## src/rtl/pp_feeder_pkg.sv

```systemverilog
// Shared constants, state encoding and column-geometry helpers for the
// partial-product serial feeder.
package pp_feeder_pkg;

    localparam int W     = 26;
    localparam int NCOL  = 2 * W - 1;
    localparam int CNT_W = $clog2(W);

    typedef enum logic [1:0] {IDLE, SHIFT, CAPTURE, HOLD} state_t;

    // Index of the lowest multiplicand bit contributing to column k.
    function automatic int col_base(input int k, input int w);
        return (k > w - 1) ? (k - w + 1) : 0;
    endfunction

    // Number of partial-product bits landing in column k.
    function automatic int col_height(input int k, input int w);
        int hi;
        hi = (k < w - 1) ? k : (w - 1);
        return hi - col_base(k, w) + 1;
    endfunction

endpackage

```

## src/rtl/pp_column_sel.sv

```systemverilog
// Per-column bit selector: picks a[i] & b[K-i] for the current shift cycle,
// right-aligned so a column's h_k bits enter the chain in its last h_k cycles.
module pp_column_sel
    import pp_feeder_pkg::*;
#(
    parameter int K = 0,
    parameter int W = 26
) (
    input  logic [W-1:0]         a_q,
    input  logic [W-1:0]         b_q,
    input  logic [$clog2(W)-1:0] cnt,
    input  logic                 active,
    output logic                 bit_o
);

    localparam int H    = col_height(K, W);
    localparam int BASE = col_base(K, W);
    localparam int OFFS = W - H;
    localparam int IW   = $clog2(W);

    logic [IW-1:0] ai;
    logic [IW-1:0] bi;
    int            j;

    always_comb begin
        bit_o = 1'b0;
        ai    = '0;
        bi    = '0;
        j     = int'(cnt) - OFFS;
        if (active && j >= 0 && j < H) begin
            ai    = IW'(BASE + j);
            bi    = IW'(K - BASE - j);
            bit_o = a_q[ai] & b_q[bi];
        end
    end

endmodule

```

## src/rtl/pp_serial_feeder.sv

```systemverilog
// Loads one operand pair into the compressor's per-column shift chains over W
// cycles, then captures and hands off the 2W-bit product.
module pp_serial_feeder
    import pp_feeder_pkg::*;
(
    input  logic              clk,
    input  logic              rst_n,
    input  logic              in_valid,
    output logic              in_ready,
    input  logic [W-1:0]      a,
    input  logic [W-1:0]      b,
    output logic [NCOL-1:0]   src_,
    output logic              shift_active,
    input  logic [2*W-1:0]    dst_in,
    output logic              out_valid,
    input  logic              out_ready,
    output logic [2*W-1:0]    result
);

    state_t           state;
    logic [CNT_W-1:0] cnt;
    logic [W-1:0]     a_q;
    logic [W-1:0]     b_q;
    logic             shifting;

    // Column bits are combinational from the operand registers so every
    // column sees the same cnt with no inter-column skew.
    assign shifting = (state == SHIFT);

    for (genvar k = 0; k < NCOL; k++) begin : g_col
        pp_column_sel #(.K(k), .W(W)) u_col (
            .a_q    (a_q),
            .b_q    (b_q),
            .cnt    (cnt),
            .active (shifting),
            .bit_o  (src_[k])
        );
    end

    always_ff @(posedge clk or negedge rst_n) begin
        if (!rst_n) begin
            state        <= IDLE;
            cnt          <= '0;
            a_q          <= '0;
            b_q          <= '0;
            result       <= '0;
            in_ready     <= 1'b1;
            out_valid    <= 1'b0;
            shift_active <= 1'b0;
        end else begin
            case (state)
                IDLE: begin
                    if (in_valid) begin
                        a_q          <= a;
                        b_q          <= b;
                        cnt          <= '0;
                        state        <= SHIFT;
                        in_ready     <= 1'b0;
                        shift_active <= 1'b1;
                    end
                end
                SHIFT: begin
                    if (cnt == CNT_W'(W - 1)) begin
                        state        <= CAPTURE;
                        shift_active <= 1'b0;
                    end else begin
                        cnt <= cnt + 1'b1;
                    end
                end
                CAPTURE: begin
                    result    <= dst_in;
                    state     <= HOLD;
                    out_valid <= 1'b1;
                end
                HOLD: begin
                    if (out_ready) begin
                        state     <= IDLE;
                        out_valid <= 1'b0;
                        in_ready  <= 1'b1;
                    end
                end
                default: begin
                    state        <= IDLE;
                    in_ready     <= 1'b1;
                    out_valid    <= 1'b0;
                    shift_active <= 1'b0;
                end
            endcase
        end
    end

endmodule
```

## config.mk

```make
export PLATFORM = ihp-sg13g2
export DESIGN_NAME = pp_serial_feeder
export DESIGN_NICKNAME = d
export VERILOG_FILES = /design/src/rtl/pp_feeder_pkg.sv /design/src/rtl/pp_column_sel.sv /design/src/rtl/pp_serial_feeder.sv
export SDC_FILE = /design/constraint.sdc
export NUM_CORES = 1
export LEC_CHECK = 0
export BUFFER_PORTS_ARGS = -buffer_cell sg13g2_buf_2
export CAP_MARGIN = 20
export CORE_MARGIN = 24
export CORE_UTILIZATION = 60
export CTS_CLUSTER_SIZE = 8
export DETAILED_ROUTE_END_ITERATION = 10
export GPL_TIMING_DRIVEN = 0
export MAX_ROUTING_LAYER = Metal4
export PLACE_DENSITY_LB_ADDON = 0.15
export SYNTH_ARGS = -nofsm -noshare
export SYNTH_HDL_FRONTEND = slang
export SYNTH_HIERARCHICAL = 1
export SYNTH_SLANG_ARGS = --single-unit
```

## constraint.sdc

```tcl
create_clock -name clk -period 6.6 [get_ports clk]
set_clock_uncertainty 0.2 [all_clocks]
set_input_delay 1.32 -clock clk [delete_from_list [all_inputs] [get_ports clk]]
set_output_delay 1.32 -clock clk [all_outputs]
set_load 0.1 [all_outputs]
```

# Word-level counts from Yosys, hierarchy flattened
# Cells that the tools add are included.
[totals] output_inout_bits=106 elab_cells=655 input_bits=108 regBits=114
[classes] n_mux=270 n_reduce_logical=62 bitwise_logic=51 eq_ne=8 n_lt_le_gt_ge=154 n_addsub=102
[op_table] op="5-bit by 6-bit < comparator with 1-bit output, second input constant" count=102
[op_table] op="1-bit binary-select mux with 5-bit select" count=102
[op_table] op="1-bit 2-to-1 mux" count=158
[op_table] op="6-bit by 1-bit >= comparator with 1-bit output, second input constant" count=25
[op_table] op="4-bit by 5-bit subtractor with 5-bit output, first input constant" count=30
[op_table] op="5-bit subtractor, first input constant" count=17
[op_table] op="5-bit adder, first input constant" count=16
[op_table] op="6-bit < comparator, second input constant" count=10
[op_table] op="5-bit by 5-bit subtractor with 6-bit output, second input constant" count=10
[op_table] op="1-bit logical AND" count=52
[op_table] op="1-bit AND" count=51
[op_table] op="6-bit by 5-bit < comparator with 1-bit output, second input constant" count=8
[op_table] op="5-bit by 4-bit subtractor with 6-bit output, second input constant" count=8
[op_table] op="4-bit by 5-bit adder with 5-bit output, first input constant" count=6
[op_table] op="6-bit by 4-bit < comparator with 1-bit output, second input constant" count=4
[op_table] op="5-bit by 3-bit subtractor with 6-bit output, second input constant" count=4
[op_table] op="6-bit by 3-bit < comparator with 1-bit output, second input constant" count=2
[op_table] op="3-bit AND reduction" count=4
[op_table] op="5-bit by 2-bit subtractor with 6-bit output, second input constant" count=2
[op_table] op="3-bit by 5-bit adder with 5-bit output, first input constant" count=2
[op_table] op="5-bit 2-to-1 mux" count=2
[op_table] op="5-bit case mux with 2 select lines" count=1
[op_table] op="3-bit by 5-bit subtractor with 5-bit output, first input constant" count=2
[op_table] op="2-bit inequality test, second input constant" count=4
[op_table] op="17 further kinds" count=25

# Logic depth before layout (Yosys ltp)
# Gate-level depths: netlist of the first run.
[logic_depth] depth_word=6 ltp_mapped=9 mapped_depth_nobuf=6

# Worst setup path before layout of the first run
# No wires, ideal clock.
[synth_timing] kind="register -> output" from="reg cnt[0]" to="out src_[16]" n_path_buf=1 setup_slack_ps=53 stages_incl_launch_ff=6 arrival_time_ps=5027 t_required_ps=5080 cell_sequence="dfrbpq_1 -> buf_2 -> mux4_1 -> nand3b_1 -> nand4_1 -> nor4_1"
[synth_between] elab_chain_len=6 elab_cells_between_ends=12 cone_classes="2 x add/sub; 2 x order compare; 5 x mux; 1 x bitwise; 2 x reduce/logical"
[synth_rtl] element="from (decl)" line_no="pp_serial_feeder.sv:21" text="logic [CNT_W-1:0] cnt;"
[synth_rtl] element="from (signal assigned)" line_no="pp_serial_feeder.sv:67" text="cnt <= cnt + 1'b1;"
[synth_rtl] element="5-bit by 4-bit subtractor with 6-bit output (*)" line_no="pp_column_sel.sv:29" text="j = int'(cnt) - OFFS;"
[synth_rtl] element="5-bit subtractor" line_no="pp_column_sel.sv:32" text="bi = IW'(K - BASE - j);"
[synth_rtl] element="1-bit binary-select mux with 5-bit select" line_no="pp_column_sel.sv:33" text="bit_o = a_q[ai] & b_q[bi];"
[synth_rtl] element="1-bit 2-to-1 mux (implied by the code)" line_no="pp_column_sel.sv:33"
[synth_rtl] element="1-bit AND" line_no="pp_column_sel.sv:33"
[synth_rtl] element="1-bit 2-to-1 mux (*)" line_no="pp_column_sel.sv:30" text="if (active && j >= 0 && j < H) begin"
[synth_rtl] element="to (decl)" line_no="pp_serial_feeder.sv:12" text="output logic [NCOL-1:0] src_,"
# Every way passes the cells marked *; elsewhere a longest branch is shown, timed or not. The select of a mux whose other input is x is not followed.

# Final worst setup path of the first run
[layout_timing] from="reg cnt[0]" to="out src_[9]"
[layout_between] elab_chain_len=6 elab_cells_between_ends=12 cone_classes="2 x add/sub; 2 x order compare; 5 x mux; 1 x bitwise; 2 x reduce/logical"
[layout_rtl] element="5-bit by 5-bit subtractor with 6-bit output (*)" line_no="pp_column_sel.sv:29"
[layout_rtl] element="5-bit subtractor" line_no="pp_column_sel.sv:32"
[layout_rtl] element="1-bit binary-select mux with 5-bit select" line_no="pp_column_sel.sv:33"
[layout_rtl] element="1-bit 2-to-1 mux (implied by the code)" line_no="pp_column_sel.sv:33"
[layout_rtl] element="1-bit AND" line_no="pp_column_sel.sv:33"
[layout_rtl] element="1-bit 2-to-1 mux (*)" line_no="pp_column_sel.sv:30"
# Marks and branches as above.

==> flow_metrics.tcl, run 1 <==
set metrics [dict create \
    cts_sinks 114 \
    dieArea_um2 95600 \
    syn-cell-area_um2 40900 \
    ant_nets 0 \
    rsz0062_at_grt "no" \
    final_common_cell "buf_1" \
    ys_ff_latch 114 \
    firstDrtPassIters 10 \
    grt_overflow 0 \
    rows 68 \
    synth_largest_area_cell "mux4_1" \
    setup_slack_ns 1.81 \
    synth_fp_nets 2762 \
    first_global_vias 26400 \
    synth_area_per_cell_um2 15.4 \
    gp_congestion 0.649 \
    insertion_delay_ns 0.37 \
    ys_seq_area_share_pct 13.7 \
    dp_hpwl_um 114000 \
    ys_types 46 \
    via_count 29000 \
    dpl_cell_area_um2 47100 \
    fanout_violations 1 \
    drt-vias-per-instance 8.25 \
    cp-end-kind "output port" \
    leakage_nw 1570 \
    drt-metal2-wl_um 61500 \
    crit_path_max_fanout 8 \
    wl_metal4_um 29100 \
    drt-total-wl_um 156000 \
    htree_levels 5 \
    reg2reg_setup_slack_ns 4.64 \
    io_pins 214 \
    clockBufferDepth 3 \
    cts.reportedPaths.clkPinSlew_ns 0.03 \
    hp-class "flip-flop to flip-flop" \
    min_period_ns 4.79 \
    grtUsageTotal_pct 28.6 \
    status "finished with violations" \
    core_um2 67000 \
    tritoncts "built" \
    tns_ns 0 \
    grt_first_pass_wirelength_um 223000 \
    synth_flop_cell "dfrbpq_1" \
    fin_total_pwr_mw 14.5 \
    hold_viol_final 0 \
    grt_max_degree 17 \
    synth_top_area_share_pct 13.9 \
    startpoint_type "flip-flop" \
    antenna_found_initial 0 \
    fmax_ghz 0.209 \
    period_share_pct 72.6 \
    p_per_area_nw_per_um2 299 \
    tightest_slew_ns 0.539 \
    peakVddDrop_mv 8.47 \
    cts_buffers 49 \
    wl_metal3_um 65200 \
    port_buffers 213 \
    dieHeight_um 309 \
    final_cell_mix "buf_1 (592), mux2_1 (244), buf_2 (233), o21ai_1 (221), nand3_1 (161)" \
    die_w_um 309 \
    drive_gt1_share_pct 18.7 \
    violations "max-fanout violations" \
    cts-root-buf "buf_8" \
    ys_top_cells_by_area "mux4_1 (14%), dfrbpq_1 (14%), mux2_1 (11%), buf_16 (6.1%), mux2_2 (6.0%)" \
    area_delta_synth_final_pct 19.0 \
    cts_setup_buffers 0 \
    slew_headroom_pct 78.5 \
    drv_slew 0 \
    wl_per_cell_um 44.3 \
    yosysWarningCount 54 \
    postCtsHoldBufs 0 \
    arrival_ns 3.27 \
    syn_inst 2654 \
    stdcell_area_um2 48700 \
    critPathKind "flip-flop to output port" \
    drc 0 \
    drtIter0Drc 4127 \
    dp_slack_ns 2.34 \
    tap_cells 0 \
    cts_resized 0 \
    hold-worst-slack_ns 0.109 \
    setup_viol 0 \
    nets 3613 \
    cp.required_ns 5.08 \
    max_cap_viol_count 0 \
    diodes 0 \
    initial_core_util_pct 61.1 \
]
-- stage by stage --
| stage | util, % | cells |
|---|---|---|
| 6_report | 72.7 | 3517 |
| 3_5_place_dp | 70.3 | 3454 |
| 2_1_floorplan | - | 2654 |
| 3_3_place_gp | 63.9 | 2867 |
| 5_1_grt | 72.7 | 3517 |
| 4_1_cts | 72.7 | 3517 |
-- registers in the layout, summed over array words and instances (netlist names) --
| register | cells |
|---|---|
| result | 52 |
| a_q | 26 |
| b_q | 26 |
| cnt | 5 |
| state | 2 |
| in_ready | 1 |
| out_valid | 1 |
| shift_active | 1 |
-- worst max-delay path, stage by stage, from the launching register on --
cell      delay (ns)
dfrbpq_1        0.28
buf_1           0.33
buf_1           0.39
buf_1           0.38
buf_1           0.24
buf_1           0.23
buf_16          0.13
buf_1           0.15
nand3_1         0.10
nand4_1         0.08
nand4_1         0.13
a221oi_1        0.20
buf_2           0.26
-- cell type report --
type	count	area (um2)
Buffer	187	5050
Clock buffer	49	1500
Clock inverter	14	76.2
Fill cell	3006	18300
Inverter	128	784
Multi-Input combinational cell	2225	29500
Sequential cell	114	5580
Timing Repair Buffer	800	6190
-- Yosys cell counts, types with 74 or more instances --
cell type / count
mux4_1: 149
nor2b_1: 108
mux2_1: 244
inv_1: 114
dfrbpq_1: 114
o21ai_1: 221
a21oi_1: 155
a22oi_1: 81
buf_8: 86
nand3_1: 161
nor2_1: 128
mux2_2: 122
nand4_1: 74
a221oi_1: 94
nand2_1: 159
nand2b_1: 124
-- final timing paths --
check,from,to,cells past startpoint
worst max-delay path,cnt[0],src_[9],12
worst min-delay path,shift_active,shift_active,2
worst max register to register,state[1],state[1],7
worst min register to register,shift_active,shift_active,2
max in group asynchronous,rst_n,result[22],6
min in group asynchronous,rst_n,b_q[14],3
-- report_power, final --
part	total [mW]	internal [mW]	switching, mW
Sequential	1.51	1.35	0.159
Clock	1.05	0.724	0.322
Combinational	12.0	5.16	6.82
Total	14.5	7.24	7.31
-- metal layers --
metal	global-route usage [%]	vias up	part of all wire (%)
Metal3	30.7	3618	42
Metal1	-	12000	-
Metal5	-	-	0
Metal2	48.9	13400	39
Metal4	5.73	0	19
-- logic make-up (layout without fill, tap and decap cells) --
| group | Yosys count | after routing | synth area share (%) |
|---|---|---|---|
| AND/OR/NAND/NOR | 1110 | 1110 | 26.0 |
| flip-flops | 114 | 114 | 13.7 |
| XOR/XNOR | 17 | 17 | 0.603 |
| AO/OA/AOI/OAI | 583 | 583 | 14.8 |
| buffers and inverters | 315 | 1178 | 14.3 |
| multiplexers | 515 | 515 | 30.7 |
Power figures use the tool's default switching activity.
==> run 2: changes to the inputs <==
- CORE_UTILIZATION: 60 -> 58
- clock period: 6.6 -> 4 ns (I/O delays scaled with it)
==> flow_metrics.tcl, run 2 (synthesized netlist as in run 1, its figures left out) <==
set metrics [dict create \
    status "finished with violations" \
    violations "max-fanout violations" \
    drc 0 \
    leakage_nw 1680 \
    dieHeight_um 314 \
    crit_path_max_fanout 8 \
    area_delta_synth_final_pct 19.5 \
    whs_path_depth 2 \
    htree_levels 5 \
    tritoncts "built" \
    drive_gt1_share_pct 19.4 \
    grt_max_degree 17 \
    arrival_ns 2.96 \
    hp-start "shift_active" \
    drtIter0Drc 3813 \
    utilization_pct 70.6 \
    setup_viol 0 \
    top_register "result" \
    reg_top3 "result x52, a_q x26, b_q x26" \
    reg2reg_from "state[1]" \
    wl_per_cell_um 43.3 \
    power.share.clock_pct 7.1 \
    tap_cells 0 \
    grt_first_pass_wirelength_um 220000 \
    insertion_delay_ns 0.36 \
    grtUsageTotal_pct 27.0 \
    first_global_vias 26300 \
    fanout_violations 1 \
    via_count 28700 \
    core_um2 69200 \
    peakVddDrop_mv 11.0 \
    min_period_ns 3.96 \
    hold_viol_final 0 \
    fmax_ghz 0.253 \
    dp_hpwl_um 112000 \
    rsz0062_at_grt "no" \
    cts_buffers 49 \
    p_per_area_nw_per_um2 489 \
    power_frac_seq_pct 10.6 \
    final_common_cell "buf_1" \
    final_cell_mix "buf_1 (580), buf_2 (244), mux2_1 (244), o21ai_1 (221), nand3_1 (161)" \
    multi_input_area_um2 29500 \
    dpl.cell_count 3459 \
    pwr-share-comb_pct 82.4 \
    critPathKind "flip-flop to output port" \
    r2r-end "state[1]" \
    diodes 0 \
    setup_slack_ns 0.0431 \
    nFillCells 3256 \
    period_share_pct 98.9 \
    drt-total-wl_um 153000 \
    drv_slew 0 \
    rows 69 \
    cts_sinks 114 \
    port_buffers 213 \
    cts-root-buf "buf_8" \
    drt-vias-per-instance 8.14 \
    antenna_found_initial 0 \
    firstDrtPassIters 6 \
    grt_overflow 0 \
    cts.reportedPaths.clkPinSlew_ns 0.03 \
    hp-class "flip-flop to flip-flop" \
    p_sw_mw 11.9 \
    cp-end-kind "output port" \
    ant_nets 0 \
    gp_congestion 0.709 \
    io_pins 214 \
    reg2reg_setup_slack_ns 2.15 \
    tightest_slew_ns 0.520 \
    sw_frac_of_total_pct 49.8 \
    dp_slack_ns 0.144 \
    cts_setup_buffers 0 \
    die_w_um 314 \
    clockBufferDepth 3 \
    intPower_mw 12.0 \
    initial_core_util_pct 59.1 \
    max_cap_viol_count 0 \
    slew_headroom_pct 79.2 \
    cp.required_ns 3.00 \
    final_cell_count_no_fill 3522 \
    nets 3618 \
    worstHoldEndpoint "shift_active" \
    rr_worst_depth 6 \
    largest_register_ffs 52 \
    seqCellArea_um2 5590 \
    postCtsHoldBufs 0 \
    dieArea_um2 98300 \
    startpoint_type "flip-flop" \
]
## run 2: critical path, stage by stage (launching register included)
cell	delay [ns]
dfrbpq_2	0.18
buf_1	0.19
buf_2	0.23
buf_4	0.22
buf_2	0.21
buf_8	0.12
buf_1	0.24
buf_8	0.14
buf_1	0.19
a221oi_1	0.13
a221oi_1	0.13
a221oi_1	0.09
nor4_2	0.28
buf_4	0.25
## run 2: cell type report
cell class	instances	share of cell area, %
buffer	187	10.5
multi-input combinational	2225	60.4
clock buffer	49	3.08
sequential	114	11.4
clock inverter	14	0.156
inverter	128	1.60
timing repair buffer	805	12.9
## run 2: per-stage QoR
stage | area [um2] | setup TNS, ns | total power [mW] | hold WS (ns)
global route | 48900 | 0 | 24.7 | 0.124
detailed placement | 47200 | 0 | 21.4 | 0.0807
finish | 48900 | 0 | 23.9 | 0.0938
CTS | 48800 | 0 | 23.1 | 0.0897
global placement | 42900 | -14.13 | 21.1 | 0.0723
floorplan | 41000 | -3.95 | 17.1 | 0.121
## run 2: repair_timing
item / 4_1_cts / 5_1_grt
cloned: 0 / 0
endpoints found under the setup margin: 5 / 13
resized for setup: 6 / 16
hold endpoints to repair: 0 / 0
## run 2: power by group through the flow
stage          sequential (mW)  clock, mW  combinational [mW]
6_report                  2.52       1.69                19.7
3_3_place_gp              5.53          0                15.5
5_1_grt                   2.54       1.75                20.4
2_1_floorplan             4.47          0                12.6
3_5_place_dp              2.48          0                18.9
4_1_cts                   2.49       1.68                19.0
## run 2: per-layer routing
| layer | wire [um] | GRT usage [%] |
|---|---|---|
| Metal2 | 60800 | 45.9 |
| Metal3 | 66100 | 30.2 |
| Metal4 | 25800 | 4.07 |
| Metal5 | 0 | - |
## run 2: worst max path at each step
stage | from | to | slack, ns | depth (start not counted)
after floorplan | cnt[0] | src_[16] | -0.52 | 5
after global placement | cnt[0] | src_[37] | -0.60 | 8
final | cnt[1] | src_[28] | 0.04 | 13
after detailed placement | cnt[1] | src_[28] | 0.14 | 13
after global routing | cnt[2] | src_[16] | 0.003 | 13
after CTS | cnt[1] | src_[21] | 0.004 | 14
==> run 3: changes to the inputs <==
- BUFFER_PORTS_ARGS: -buffer_cell sg13g2_buf_2 -> unset
- CORE_UTILIZATION: 58 -> 60
- DONT_BUFFER_PORTS: unset -> 1
==> flow_metrics.tcl, run 3 (synthesized netlist as in run 1, its figures left out) <==
set metrics [dict create \
    min_period_ns 3.94 \
    insertion_delay_ns 0.37 \
    crit_path_max_fanout 8 \
    drtIter0Drc 4005 \
    cts_sinks 114 \
    drt-vias-per-instance 8.36 \
    htree_levels 5 \
    io_pins 214 \
    grtUsageTotal_pct 27.5 \
    core_um2 67000 \
    leakage_nw 1640 \
    nFillCells 3082 \
    cts_buffers 49 \
    grt_overflow 0 \
    ant_nets 0 \
    largest_register_ffs 52 \
    wl_per_cell_um 45.5 \
    grt_max_degree 115 \
    setup_viol 0 \
    drt-total-wl_um 150000 \
    grt_first_pass_wirelength_um 214000 \
    drc 0 \
    port_buffers 0 \
    peakVddDrop_mv 10.0 \
    cts-root-buf "buf_8" \
    initial_core_util_pct 61.1 \
    postCtsHoldBufs 0 \
    dieArea_um2 95600 \
    max_cap_viol_count 0 \
    cp.required_ns 3.00 \
    utilization_pct 70.6 \
    p_per_area_nw_per_um2 503 \
    nets 3384 \
    dpl.cell_count 3230 \
    final_cell_mix "buf_1 (468), mux2_1 (244), o21ai_1 (221), nand3_1 (161), nand2_1 (158)" \
    tritoncts "built" \
    status "finished with violations" \
    cp-end-kind "output port" \
    dieHeight_um 309 \
    gp_congestion 0.668 \
    slew_headroom_pct 39.9 \
    drv_slew 0 \
    dp_hpwl_um 110000 \
    antenna_found_initial 0 \
    hp-class "flip-flop to flip-flop" \
    tap_cells 0 \
    hold_viol_final 0 \
    violations "max-fanout violations" \
    die_w_um 309 \
    reg_top3 "result x52, a_q x26, b_q x26" \
    critPathKind "flip-flop to output port" \
    top_register "result" \
    via_count 27500 \
    final_cell_count_no_fill 3288 \
    fanout_violations 1 \
    area_delta_synth_final_pct 15.6 \
    first_global_vias 24900 \
    stdcell_area_um2 47300 \
    arrival_ns 2.94 \
    dpl_cell_area_um2 45200 \
    firstDrtPassIters 8 \
    clockBufferDepth 3 \
    period_share_pct 98.6 \
    rows 68 \
    tightest_slew_ns 1.51 \
    drive_gt1_share_pct 17.3 \
    startpoint_type "flip-flop" \
    hold-worst-slack_ns 0.157 \
    cts.reportedPaths.clkPinSlew_ns 0.02 \
    final_common_cell "buf_1" \
    diodes 0 \
    fmax_ghz 0.254 \
]
-- run 3: cell count changes in the layout (fill, tap and decap cells not counted), sizes merged --
cell  delta
buf    -234
-- run 3: layout make-up --
cell class,instances,area [um2],area share (%)
multi-input combinational,2225,29500,62.5
sequential,114,5600,11.8
buffer,187,5110,10.8
timing repair buffer,571,4670,9.87
clock buffer,49,1500,3.18
inverter,128,784,1.66
clock inverter,14,76.2,0.161
-- run 3: routing by layer --
layer	wire [um]	track usage [%]	part of all wire [%]
Metal4	25100	4.20	17
Metal3	64900	30.8	43
Metal2	59600	46.6	40
Metal5	0	-	0
-- run 3: power by group --
part	total, mW	internal (mW)	switching (mW)
Sequential	3.37	2.24	1.12
Combinational	18.7	8.48	10.2
Clock	1.70	1.19	0.504
-- run 3: final timing paths --
path / startpoint / endpoint / slack [ns] / cells past startpoint
max: cnt[1] / src_[28] / 0.06 / 12
min: in_ready / in_ready / 0.16 / 2
max reg2reg: state[0] / cnt[0] / 2.15 / 7
min reg2reg: in_ready / in_ready / 0.16 / 2
max in group asynchronous: rst_n / result[44] / 3.17 / 0
min in group asynchronous: rst_n / a_q[10] / 0.34 / 0
-- run 3: metrics by stage --
stage / worst slack (ns) / power [mW] / TNS (ns)
after CTS: -0.000231 / 22.9 / -0.000231
after floorplan: -0.524 / 17.1 / -3.95
after global placement: -1.38 / 20.8 / -35.89
after detailed placement: -0.325 / 21.0 / -1.94
after global routing: -0.00705 / 24.5 / -0.00705
final: 0.0579 / 23.8 / 0
-- run 3: what timing repair did --
item | in CTS | in global routing
pin swaps | 15 | 18
resized for setup | 93 | 69
setup buffers | 0 | 3
setup endpoints to repair | 35 | 21
-- run 3: worst max-delay path: stages, from the launching register on --
cell      delay [ns]
dfrbpq_2        0.28
buf_2           0.19
buf_4           0.18
buf_2           0.18
buf_8           0.11
buf_2           0.15
buf_8           0.11
buf_1           0.17
mux4_1          0.13
nand2_1         0.05
nand3_1         0.06
nand3_1         0.10
nor4_2          0.86
